File: src/rtl/data_mem_pkg.sv
`default_nettype none
// +----------------------------------------------------------------------+
// | Module      : data_mem_pkg                                           |
// | Description : Shared types and constants for the data-memory         |
// |               arbiter: default widths, port indices, command         |
// |               record and arbiter state encoding.                     |
// | Revision    : 1.0 - initial release                                  |
// +----------------------------------------------------------------------+
package data_mem_pkg;

    localparam int DATA_AW = 8;
    localparam int DATA_DW = 16;

    // Requester indices; also the value of the read-return owner tag
    localparam logic PORT_CPU = 1'b0;
    localparam logic PORT_DBG = 1'b1;

    // One memory command as presented to the macro
    typedef struct packed {
        logic               we;
        logic [DATA_AW-1:0] addr;
        logic [DATA_DW-1:0] wdata;
    } mem_cmd_t;

    // ST_ISSUE means a command sits on the mem_* bus this cycle
    typedef enum logic [0:0] {
        ST_IDLE  = 1'b0,
        ST_ISSUE = 1'b1
    } arb_state_t;

endpackage
`default_nettype wire

File: src/rtl/data_mem_arbiter_rr.sv
`default_nettype none
// +----------------------------------------------------------------------+
// | Module      : rr_arbiter2                                            |
// | Description : Two-input round-robin grant. A sole requester always   |
// |               wins; on a tie the port not served last wins. The      |
// |               last-served pointer moves only when a grant is given.  |
// | Revision    : 1.0 - initial release                                  |
// +----------------------------------------------------------------------+
module rr_arbiter2
    import data_mem_pkg::*;
(
    input  logic       clk,
    input  logic       rst_n,
    input  logic [1:0] req,
    output logic [1:0] gnt
);

    logic last_q;
    logic last_d;

    // Pick the winner for this cycle and the pointer value it implies
    always_comb begin
        gnt    = req;
        last_d = last_q;
        if (req == 2'b11) begin
            gnt = (last_q == PORT_DBG) ? 2'b01 : 2'b10;
        end
        if (gnt[1]) begin
            last_d = PORT_DBG;
        end else if (gnt[0]) begin
            last_d = PORT_CPU;
        end
    end

    // Pointer resets to the debug port so the CPU wins the first tie
    always_ff @(posedge clk or negedge rst_n) begin
        if (!rst_n) begin
            last_q <= PORT_DBG;
        end else begin
            last_q <= last_d;
        end
    end

endmodule
`default_nettype wire

File: src/rtl/data_mem_arbiter.sv
`default_nettype none
// +----------------------------------------------------------------------+
// | Module      : data_mem_arbiter                                       |
// | Description : Shares a single-port synchronous data memory between   |
// |               the CPU (port 0) and the debug/loader path (port 1).   |
// |               One registered command per cycle; read data returns    |
// |               to the owning port two cycles after its request.       |
// |               Define DBG_PRIORITY_EN for fixed debug-first priority; |
// |               otherwise two-way round-robin is used.                 |
// | Revision    : 1.0 - initial release                                  |
// +----------------------------------------------------------------------+
module data_mem_arbiter
    import data_mem_pkg::*;
#(
    parameter int AW = DATA_AW,
    parameter int DW = DATA_DW
) (
    input  logic          clk,
    input  logic          rst,
    input  logic          cpu_req,
    input  logic          cpu_we,
    input  logic [AW-1:0] cpu_addr,
    input  logic [DW-1:0] cpu_wdata,
    output logic          cpu_gnt,
    output logic          cpu_rvalid,
    output logic [DW-1:0] cpu_rdata,
    output logic          cpu_stall,
    input  logic          dbg_req,
    input  logic          dbg_we,
    input  logic [AW-1:0] dbg_addr,
    input  logic [DW-1:0] dbg_wdata,
    output logic          dbg_gnt,
    output logic          dbg_rvalid,
    output logic [DW-1:0] dbg_rdata,
    output logic          mem_en,
    output logic          mem_we,
    output logic [AW-1:0] mem_addr,
    output logic [DW-1:0] mem_wdata,
    input  logic [DW-1:0] mem_rdata
);

    logic [1:0] win;

`ifdef DBG_PRIORITY_EN
    // Fixed priority: debug always beats the CPU
    always_comb begin
        win = 2'b00;
        if (dbg_req) begin
            win = 2'b10;
        end else if (cpu_req) begin
            win = 2'b01;
        end
    end
`else
    logic [1:0] req_vec;
    assign req_vec = {dbg_req, cpu_req};

    rr_arbiter2 u_rr (
        .clk   (clk),
        .rst_n (rst),
        .req   (req_vec),
        .gnt   (win)
    );
`endif

    arb_state_t    state_q,      state_d;
    logic          mem_we_q,     mem_we_d;
    logic [AW-1:0] mem_addr_q,   mem_addr_d;
    logic [DW-1:0] mem_wdata_q,  mem_wdata_d;
    logic          cpu_gnt_q,    cpu_gnt_d;
    logic          dbg_gnt_q,    dbg_gnt_d;
    logic          rd_q,         rd_d;
    logic          tag_q,        tag_d;
    logic          cpu_rvalid_q, cpu_rvalid_d;
    logic          dbg_rvalid_q, dbg_rvalid_d;
    logic [DW-1:0] cpu_hold_q,   cpu_hold_d;
    logic [DW-1:0] dbg_hold_q,   dbg_hold_d;

    // Next command from the winner, plus read-return bookkeeping for the
    // command currently on the bus (its data appears on mem_rdata next cycle)
    always_comb begin
        state_d      = ST_IDLE;
        mem_we_d     = 1'b0;
        mem_addr_d   = mem_addr_q;
        mem_wdata_d  = mem_wdata_q;
        cpu_gnt_d    = win[0];
        dbg_gnt_d    = win[1];
        rd_d         = 1'b0;
        tag_d        = tag_q;
        if (win[1]) begin
            state_d     = ST_ISSUE;
            mem_we_d    = dbg_we;
            mem_addr_d  = dbg_addr;
            mem_wdata_d = dbg_wdata;
            rd_d        = ~dbg_we;
            tag_d       = PORT_DBG;
        end else if (win[0]) begin
            state_d     = ST_ISSUE;
            mem_we_d    = cpu_we;
            mem_addr_d  = cpu_addr;
            mem_wdata_d = cpu_wdata;
            rd_d        = ~cpu_we;
            tag_d       = PORT_CPU;
        end
        cpu_rvalid_d = rd_q & (tag_q == PORT_CPU);
        dbg_rvalid_d = rd_q & (tag_q == PORT_DBG);
        cpu_hold_d   = cpu_rvalid_q ? mem_rdata : cpu_hold_q;
        dbg_hold_d   = dbg_rvalid_q ? mem_rdata : dbg_hold_q;
    end

    // Command/handshake state machine with registered outputs
    always_ff @(posedge clk or negedge rst) begin
        if (!rst) begin
            state_q      <= ST_IDLE;
            mem_we_q     <= 1'b0;
            mem_addr_q   <= '0;
            mem_wdata_q  <= '0;
            cpu_gnt_q    <= 1'b0;
            dbg_gnt_q    <= 1'b0;
            rd_q         <= 1'b0;
            tag_q        <= PORT_CPU;
            cpu_rvalid_q <= 1'b0;
            dbg_rvalid_q <= 1'b0;
            cpu_hold_q   <= '0;
            dbg_hold_q   <= '0;
        end else begin
            state_q      <= state_d;
            mem_we_q     <= mem_we_d;
            mem_addr_q   <= mem_addr_d;
            mem_wdata_q  <= mem_wdata_d;
            cpu_gnt_q    <= cpu_gnt_d;
            dbg_gnt_q    <= dbg_gnt_d;
            rd_q         <= rd_d;
            tag_q        <= tag_d;
            cpu_rvalid_q <= cpu_rvalid_d;
            dbg_rvalid_q <= dbg_rvalid_d;
            cpu_hold_q   <= cpu_hold_d;
            dbg_hold_q   <= dbg_hold_d;
        end
    end

    assign mem_en     = (state_q == ST_ISSUE);
    assign mem_we     = mem_we_q;
    assign mem_addr   = mem_addr_q;
    assign mem_wdata  = mem_wdata_q;
    assign cpu_gnt    = cpu_gnt_q;
    assign dbg_gnt    = dbg_gnt_q;
    assign cpu_rvalid = cpu_rvalid_q;
    assign dbg_rvalid = dbg_rvalid_q;
    // Returned data is forwarded in its valid cycle, then held afterwards
    assign cpu_rdata  = cpu_rvalid_q ? mem_rdata : cpu_hold_q;
    assign dbg_rdata  = dbg_rvalid_q ? mem_rdata : dbg_hold_q;
    assign cpu_stall  = cpu_req & ~cpu_gnt_q;

endmodule
`default_nettype wire

File: config.mk
export PLATFORM = ihp-sg13g2
export DESIGN_NAME = data_mem_arbiter
export DESIGN_NICKNAME = d
export VERILOG_FILES = /design/src/rtl/data_mem_pkg.sv /design/src/rtl/data_mem_arbiter_rr.sv /design/src/rtl/data_mem_arbiter.sv
export SDC_FILE = /design/constraint.sdc
export NUM_CORES = 1
export LEC_CHECK = 0
export CAP_MARGIN = 20
export CORE_MARGIN = 20
export CORE_UTILIZATION = 47
export CTS_CLUSTER_DIAMETER = 120
export DETAILED_ROUTE_END_ITERATION = 10
export DONT_BUFFER_PORTS = 1
export PLACE_DENSITY = 0.67
export SETUP_SLACK_MARGIN = 0.2
export SLEW_MARGIN = 10
export SYNTH_ARGS = -nofsm -noshare
export SYNTH_HDL_FRONTEND = slang
export SYNTH_HIERARCHICAL = 1
export SYNTH_SLANG_ARGS = --single-unit
File: constraint.sdc
create_clock -name clk -period 2.9 [get_ports clk]
set_input_delay 0.58 -clock clk [delete_from_list [all_inputs] [get_ports clk]]
set_output_delay 0.58 -clock clk [all_outputs]
set_load 0.01 [all_outputs]
==> results.yml, run 1 <==
timing:
  clock.fmax_mhz: 600
  hold_viol_final: 0
  drv_fanout: 1
  setup_slack_ns: 1.23
  slew_headroom_pct: 83.0
  finClkSkew_ns: 0.00401
  drv_slew: 0
  grt_setup_unrepaired: "false"
  tns_ns: 0
  period_share_pct: 57.4
  min_period_ns: 1.67
  finalSetupViolCount: 0
  worst_slew_pin_slew_ns: 0.427
cts:
  ctsHoldBuffers: 0
  path_clk_slew_ns: 0.03
  cts_buffers: 17
  clockRootBuffer: "buf_4"
  clock_latency_ns: 0.33
  cts_setup_buffers: 0
  htree_levels: 4
  cts_resized: 0
  cts_sinks: 65
  clockBufferDepth: 2
  cts_tree: "done"
synth:
  synth_cells: 174
  synth_area_um2: 5050
  synth_seq_area_share_pct: 63.1
  ys_warn_count: 4
  synthesis.nets: 244
  synth.avg_cell_area_um2: 29.0
  ys.flop_type: "dfrbpq_1"
  ys_seq_elements: 65
  yosysUniqueCellTypes: 18
floorplan:
  io_pins: 133
  start_util_pct: 49.8
  floorplan.die_area_um2: 20600
  die_w_um: 144
  tapCellCount: 0
  fp-row-count: 26
  core_area_um2: 10100
  die_y_um: 144
power_and_ir_drop:
  leakagePower_nw: 336
  powerDensity_nw_per_um2: 474
  peakVddDrop_mv: 2.46
placed_design:
  dp_worst_setup_slack_ns: 1.00
  gp_congestion: 0.584
  dpl_cell_area_um2: 4880
  post-dp-hpwl_um: 7680
  portBuffers: 0
final_layout:
  synthToLayoutAreaGrowth_pct: 6.07
  drive_above_1_share_pct: 11.7
  nNetsFinal: 263
  antenna_cells: 0
  fin_area_um2: 5350
hold_path:
  hold_path.class: "reg -> reg"
worst_setup_path:
  path_max_fanout: 8
  crit_chain: "buf_1 > mux2_1"
  cp.arrival_ns: 1.09
  endpoint_kind: "output port"
  critPathMaxStageDelay_ns: 0.27
  critPathLaunchType: "flip-flop"
  crit_type: "reg -> out"
  slowest_stage: "mux2_1"
  critPathRequiredTime_ns: 2.32
route:
  detail_route.iter0.violations: 61
  viasPerCell: 6.65
  wl_um: 9690
  ant_nets: 0
  first_pass_iters: 4
  avgRoutedWirePerCell_um: 47.1
  via_count: 1370
  drc: 0
status:
  violations: "max-fanout violations"
  status: "finished with violations"
grt:
  grt_pass1_wl_um: 13400
  grt_max_degree: 66
  grt_antenna_before_repair: 0
  track_usage_pct: 6.63
  grt_pass1_vias: 1520
  gr-total-overflow: 0
job:
  drv_cap: 0
flip-flops by register name, indices dropped and copies added, names as in the netlist:
| name | flops |
|---|---|
| cpu_gnt | 1 |
| mem_we | 1 |
| rd_q | 1 |
| mem_wdata | 16 |
| cpu_rvalid | 1 |
| mem_addr | 8 |
| mem_en | 1 |
| dbg_gnt | 1 |
| u_rr/last_q | 1 |
| cpu_hold_q | 16 |
| dbg_rvalid | 1 |
| tag_q | 1 |
| dbg_hold_q | 16 |
cells in the final DEF, fill, tap and decap left out:
master / Yosys / layout
buf_4: 2 / 1
nor2_1: 1 / 1
nand2_1: 1 / 1
a21o_1: 1 / 1
buf_8: 2 / 16
mux2_1: 73 / 73
a21oi_1: 2 / 2
nor2b_1: 2 / 2
nand2b_1: 3 / 3
dfrbpq_1: 65 / 65
and2_1: 2 / 2
mux2_2: 7 / 7
buf_1: 1 / 11
inv_1: 3 / 18
or2_1: 1 / 1
o21ai_1: 2 / 2
kinds of logic (layout without fill, tap and decap cells):
kind of cell	after synthesis	after routing	share of synthesized area, %
multiplexers	80	80	29.0
flip-flops	65	65	63.1
AND/OR/NAND/NOR	10	10	1.73
buffers and inverters	14	46	5.21
AO/OA/AOI/OAI	5	5	0.971
Yosys cell counts, drive strengths merged (2+ instances only):
cell    number  area (um2)
a21oi        2        18.1
and2         2        18.1
buf         11         247
dfrbpq      65        3180
inv          3        16.3
mux2        80        1460
nand2b       3        27.2
nor2b        2        18.1
o21ai        2        18.1
routing by layer:
metal	global-route usage [%]	routed length, um
Metal3	11.3	4690
Metal5	0	0
Metal4	0	11
Metal2	15.7	5000
worst max-delay path, delay by kind of cell (launching register included):
kind / cells / cell delay [ns]
multiplexers: 1 / 0.27
buffers and inverters: 1 / 0.25
flip-flops: 1 / 0.24
path summary, 6_finish.rpt:
check                                        start                       end  slack, ns  cells past startpoint
min reg2reg                         rd_q$_DFF_PN0_      dbg_rvalid$_DFF_PN0_       0.26                      1
min                                 rd_q$_DFF_PN0_      dbg_rvalid$_DFF_PN0_       0.26                      1
min in group asynchronous                      rst   mem_addr[3]$_DFFE_PN0P_       0.35                      0
max                           dbg_rvalid$_DFF_PN0_             dbg_rdata[13]       1.23                      2
max reg2reg                u_rr/last_q$_DFFE_PN1P_   mem_addr[2]$_DFFE_PN0P_       1.41                      5
max in group asynchronous                      rst  cpu_hold_q[10]$_DFF_PN0_       2.49                      0
per-stage QoR:
step | power (mW) | cells | utilization (%) | hold WS [ns]
2_1_floorplan | 1.80 | 174 | - | 0.237
3_3_place_gp | 1.85 | 174 | 48.1 | 0.257
3_5_place_dp | 1.87 | 174 | 48.1 | 0.259
4_1_cts | 2.56 | 206 | 52.8 | 0.264
5_1_grt | 2.63 | 206 | 52.8 | 0.266
6_report | 2.54 | 206 | 52.8 | 0.264
power by group:
part           internal, mW  total [mW]  switching [mW]
clock network         0.431       0.691           0.260
registers              1.48        1.55          0.0703
logic                 0.155       0.301           0.146
area by class of cell:
type | count | area, um2
clock buffer | 17 | 392
clock inverter | 15 | 81.6
multi-input combinational | 95 | 1600
timing repair buffer | 11 | 79.8
inverter | 3 | 16.3
fill | 527 | 4790
sequential | 65 | 3180
Note: power is estimated with default switching activity, not from simulation.
==> run 2, diff against run 1 <==
--- a/config.mk
+++ b/config.mk
@@ -5,6 +5,7 @@
 export SDC_FILE = /design/constraint.sdc
 export NUM_CORES = 1
 export LEC_CHECK = 0
+export ABC_AREA = 1
 export CAP_MARGIN = 20
 export CORE_MARGIN = 20
 export CORE_UTILIZATION = 47
==> constraint.sdc (replaced) <==
create_clock -name clk -period 1.7 [get_ports clk]
set_input_delay 0.34 -clock clk [delete_from_list [all_inputs] [get_ports clk]]
set_output_delay 0.34 -clock clk [all_outputs]
set_load 0.01 [all_outputs]
==> results.yml, run 2 <==
status:
  status: "finished with violations"
  violations: "max-fanout violations"
cts:
  clockBufferDepth: 2
  clock_latency_ns: 0.33
  cts_tree: "done"
  path_clk_slew_ns: 0.03
  cts_sinks: 65
  cts_buffers: 17
  clockRootBuffer: "buf_4"
  htree_levels: 4
timing:
  period_share_pct: 81.5
  clock.fmax_mhz: 722
  hold_viol_final: 0
  drv_fanout: 1
  finClkSkew_ns: 0.00199
  worst_slew_pin_slew_ns: 0.186
  slew_headroom_pct: 92.6
  drv_slew: 0
  setup_slack_ns: 0.315
  min_period_ns: 1.38
  tns_ns: 0
  grt_setup_unrepaired: "false"
  finalSetupViolCount: 0
synth:
  yosysUniqueCellTypes: 18
  synth_area_um2: 4920
  ys_warn_count: 4
  ys.flop_type: "dfrbpq_1"
  synth.area.top_cells: "dfrbpq_1 65%, mux2_1 12%, nand3_1 8.9%"
  synth_commonest_cells: "65 x dfrbpq_1, 52 x nand2_1, 48 x nand3_1, 32 x mux2_1, 6 x buf_1"
  synth_top_area_cell: "dfrbpq_1"
  synth_cells: 229
  synth.avg_cell_area_um2: 21.5
  synthesis.nets: 299
  yosysTopAreaCellShare_pct: 64.8
  synth_seq_area_share_pct: 64.8
  synth_most_common_cell: "dfrbpq_1"
  ys_seq_elements: 65
power_and_ir_drop:
  p_switching_mw: 0.811
  powerDensity_nw_per_um2: 797
  power_frac_comb_pct: 10.5
  leakagePower_nw: 319
  peakVddDrop_mv: 9.28
  swShare_pct: 19.0
  p_int_mw: 3.46
  clkPwrFrac_pct: 27.4
  pwr-share-seq_pct: 62.0
grt:
  grt_max_degree: 66
  grt_pass1_vias: 1853
  track_usage_pct: 6.94
  grt_antenna_before_repair: 0
  grt_pass1_wl_um: 14500
  gr-total-overflow: 0
worst_setup_path:
  crit_type: "reg -> out"
  endpoint_kind: "output port"
  path_max_fanout: 8
  critPathRequiredTime_ns: 1.36
  cp.arrival_ns: 1.04
  critPathLaunchType: "flip-flop"
  reg2reg_slack_ns: 0.60
final_layout:
  antenna_cells: 0
  synthToLayoutAreaGrowth_pct: 9.00
  instances_no_fill: 265
  fin_area_um2: 5360
  final_common_cell: "dfrbpq_1"
  utilization_pct: 53.6
  layout_common_cells: "64 x dfrbpq_1, 52 x nand2_1, 48 x nand3_1"
  nNetsFinal: 322
  drive_above_1_share_pct: 10.9
route:
  first_pass_iters: 4
  detail_route.iter0.violations: 93
  metal4_length_um: 39
  avgRoutedWirePerCell_um: 37.3
  ant_nets: 0
  drc: 0
  via_count: 1653
  viasPerCell: 6.24
  wl_um: 9890
  metal3_length_um: 5270
  drt-metal2-wl_um: 4580
placed_design:
  dp.cells: 233
  post-dp-hpwl_um: 7740
  gp_congestion: 0.595
  dpl_cell_area_um2: 4880
  dp_worst_setup_slack_ns: 0.481
  portBuffers: 0
floorplan:
  start_util_pct: 49.2
  die_w_um: 142
  tapCellCount: 0
  io_pins: 133
  floorplan.die_area_um2: 20200
  fp-row-count: 26
  core_area_um2: 10000
  die_y_um: 142
hold_path:
  hold_path.class: "in -> reg"
job:
  drv_cap: 0
## run 2: cell count changes in the layout (fill, tap and decap cells not counted), moves of 2 or more
cell	previous run	this run
nand3_1	0	48
buf_2	0	2
buf_1	11	17
a21oi_2	0	2
nand2b_1	3	0
o21ai_1	2	0
inv_4	0	2
nand2_2	0	3
mux2_2	7	0
and2_1	2	0
mux2_1	73	32
nand2_1	1	52
## run 2: area by class of cell
type                            count  area [um2]
Clock buffer                       17         392
Clock inverter                     15        81.6
Fill cell                         551        4640
Inverter                            6        45.4
Multi-Input combinational cell    143        1510
Sequential cell                    65        3190
Timing Repair Buffer               19         142
## run 2: path summary, 6_finish.rpt
kind / depth (start not counted) / start / end
min in group asynchronous: 0 / rst / mem_addr[4]$_DFFE_PN0P_
min: 2 / cpu_req / u_rr/last_q$_DFFE_PN1P_
min reg2reg: 1 / tag_q$_DFFE_PN0P_ / cpu_rvalid$_DFF_PN0_
max: 2 / dbg_rvalid$_DFF_PN0_ / dbg_rdata[14]
max reg2reg: 5 / u_rr/last_q$_DFFE_PN1P_ / mem_addr[3]$_DFFE_PN0P_
max in group asynchronous: 0 / rst / cpu_hold_q[6]$_DFF_PN0_
## run 2: logic make-up after synthesis
group	synth area share, %
buffers and inverters	4.46
AOI/OAI and AO/OA	1.03
muxes	11.8
and+or+nand+nor	17.9
DFF	64.8
## run 2: power groups by stage
stage | clock [mW] | combinational [mW] | sequential [mW]
floorplan | 0 | 0.378 | 2.62
global route | 1.28 | 0.506 | 2.67
detailed placement | 0 | 0.465 | 2.67
CTS | 1.20 | 0.468 | 2.65
finish | 1.17 | 0.450 | 2.65
global placement | 0 | 0.456 | 2.67
## run 2: per-layer routing
metal   GRT usage, %  part of all wire, %  up-vias
Metal1             -                    -      889
Metal2          15.1                   46      754
Metal3          12.9                   53       10
Metal4             0                 0.39        0
Metal5             0                    0        -
## run 2: critical path: stages (launching register included)
cell      delay, ns
dfrbpq_1       0.28
buf_2          0.20
mux2_1         0.24
## run 2: what timing repair did
action,CTS,global route
resized for setup,1,1
setup buffers,0,0
setup endpoints to repair,8,9
hold buffers,0,0
## run 2: stage by stage
stage	hold WS (ns)	total power, mW
finish	0.104	4.27
global route	0.0819	4.45
CTS	0.0897	4.32
detailed placement	0.257	3.13
global placement	0.256	3.12
floorplan	0.239	3.00
==> run 3, diff against run 2 <==
==> constraint.sdc (replaced) <==
create_clock -name clk -period 1.3 [get_ports clk]
set_input_delay 0.26 -clock clk [delete_from_list [all_inputs] [get_ports clk]]
set_output_delay 0.26 -clock clk [all_outputs]
set_load 0.01 [all_outputs]
==> results.yml, run 3 (same netlist as run 2, synthesis figures left out) <==
worst_setup_path:
  crit_type: "reg -> out"
  critPathRequiredTime_ns: 1.04
  cp.arrival_ns: 0.92
  crit_chain: "buf_8 > mux2_2"
  cp_num_buf_inv: 1
  path_max_fanout: 8
  critPathLaunchType: "flip-flop"
  endpoint_kind: "output port"
  slowest_stage: "dfrbpq_2"
  cpLargestDelayFamily: "flip-flops"
  critPathMaxStageDelay_ns: 0.26
final_layout:
  final_common_cell: "dfrbpq_1"
  layout_common_cells: "63 x dfrbpq_1, 52 x nand2_1, 48 x nand3_1"
  synthToLayoutAreaGrowth_pct: 13.4
  nNetsFinal: 329
  antenna_cells: 0
  fill_cells: 546
  drive_above_1_share_pct: 24.3
  instances_no_fill: 272
route:
  detail_route.iter0.violations: 77
  wl_um: 10200
  via_count: 1679
  viasPerCell: 6.17
  avgRoutedWirePerCell_um: 37.5
  drc: 0
  ant_nets: 0
  first_pass_iters: 4
timing:
  min_period_ns: 1.18
  grt_setup_unrepaired: "true"
  slew_headroom_pct: 92.2
  drv_fanout: 1
  worst_slew_pin_slew_ns: 0.196
  finalSetupViolCount: 0
  clock.fmax_mhz: 844
  drv_slew: 0
  tns_ns: 0
  finClkSkew_ns: 0.00568
  period_share_pct: 91.1
  hold_viol_final: 0
cts:
  cts_tree: "done"
  cts_buffers: 17
  htree_levels: 4
  path_clk_slew_ns: 0.03
  cts_sinks: 65
  clockRootBuffer: "buf_4"
  clock_latency_ns: 0.34
  clockBufferDepth: 2
grt:
  grt_pass1_wl_um: 14700
  gr-total-overflow: 0
  grt_antenna_before_repair: 0
  grt_max_degree: 66
  track_usage_pct: 7.21
  grt_pass1_vias: 1800
placed_design:
  post-dp-hpwl_um: 7930
  dp.cells: 235
  portBuffers: 0
  gp_congestion: 0.598
floorplan:
  fp-row-count: 26
  io_pins: 133
  die_w_um: 142
  floorplan.die_area_um2: 20200
  die_y_um: 142
  core_area_um2: 10000
  start_util_pct: 49.2
  tapCellCount: 0
power_and_ir_drop:
  powerDensity_nw_per_um2: 1020
  leakagePower_nw: 311
  peakVddDrop_mv: 5.14
job:
  drv_cap: 0
status:
  status: "finished with violations"
  violations: "max-fanout violations"
hold_path:
  hold_path.class: "in -> async"
## run 3: metal layers
metal	routed length, um	vias up	track usage [%]
Metal1	-	899	-
Metal3	5270	6	12.7
Metal4	30	0	0
Metal2	4900	774	16.5
Metal5	0	-	0
## run 3: stage by stage
step           instance area [um2]  setup slack, ns  power, mW  util, %  hold slack, ns
2_1_floorplan                 4920            0.335       3.93        -           0.239
3_3_place_gp                  4900            0.256       4.09     49.0           0.249
3_5_place_dp                  4900            0.242       4.11     49.0           0.249
4_1_cts                       5520           0.0937       5.75     55.2         0.00716
5_1_grt                       5570           0.0528       5.92     55.7         0.00667
6_report                      5570            0.116       5.71     55.7          0.0265
## run 3: final timing paths
| check | cells after the start | startpoint | slack [ns] | to |
|---|---|---|---|---|
| setup / recovery | 2 | dbg_rvalid$_DFF_PN0_ | 0.12 | dbg_rdata[8] |
| hold / removal | 0 | rst | 0.03 | mem_addr[4]$_DFFE_PN0P_ |
| setup reg to reg | 6 | u_rr/last_q$_DFFE_PN1P_ | 0.29 | mem_wdata[14]$_DFFE_PN0P_ |
| hold reg to reg | 2 | rd_q$_DFF_PN0_ | 0.26 | dbg_rvalid$_DFF_PN0_ |
| max in group asynchronous | 0 | rst | 1.21 | cpu_hold_q[0]$_DFF_PN0_ |
| min in group clk | 2 | dbg_req | 0.05 | dbg_gnt$_DFF_PN0_ |
## run 3: power breakdown
group	switching [mW]	internal, mW
sequential	0.161	3.31
clock	0.581	0.962
combinational	0.346	0.352
## run 3: timing repair
item                                    in CTS  in global routing
endpoints found under the hold margin        0                  1
pin swaps                                    0                  1
gates resized for setup                     40                  6
hold buffers                                 0                  1
setup buffers                                1                  3
endpoints found under the setup margin      32                 49
cloned                                       0                  0
## run 3: cell type report
type,instances,area [um2],area share [%]
flip-flops and latches,65,3190,57.2
multi-input cells,143,1570,28.1
clock buffers,17,392,7.03
repair buffers,26,301,5.40
clock inverters,15,81.6,1.46
inverters,6,45.4,0.814
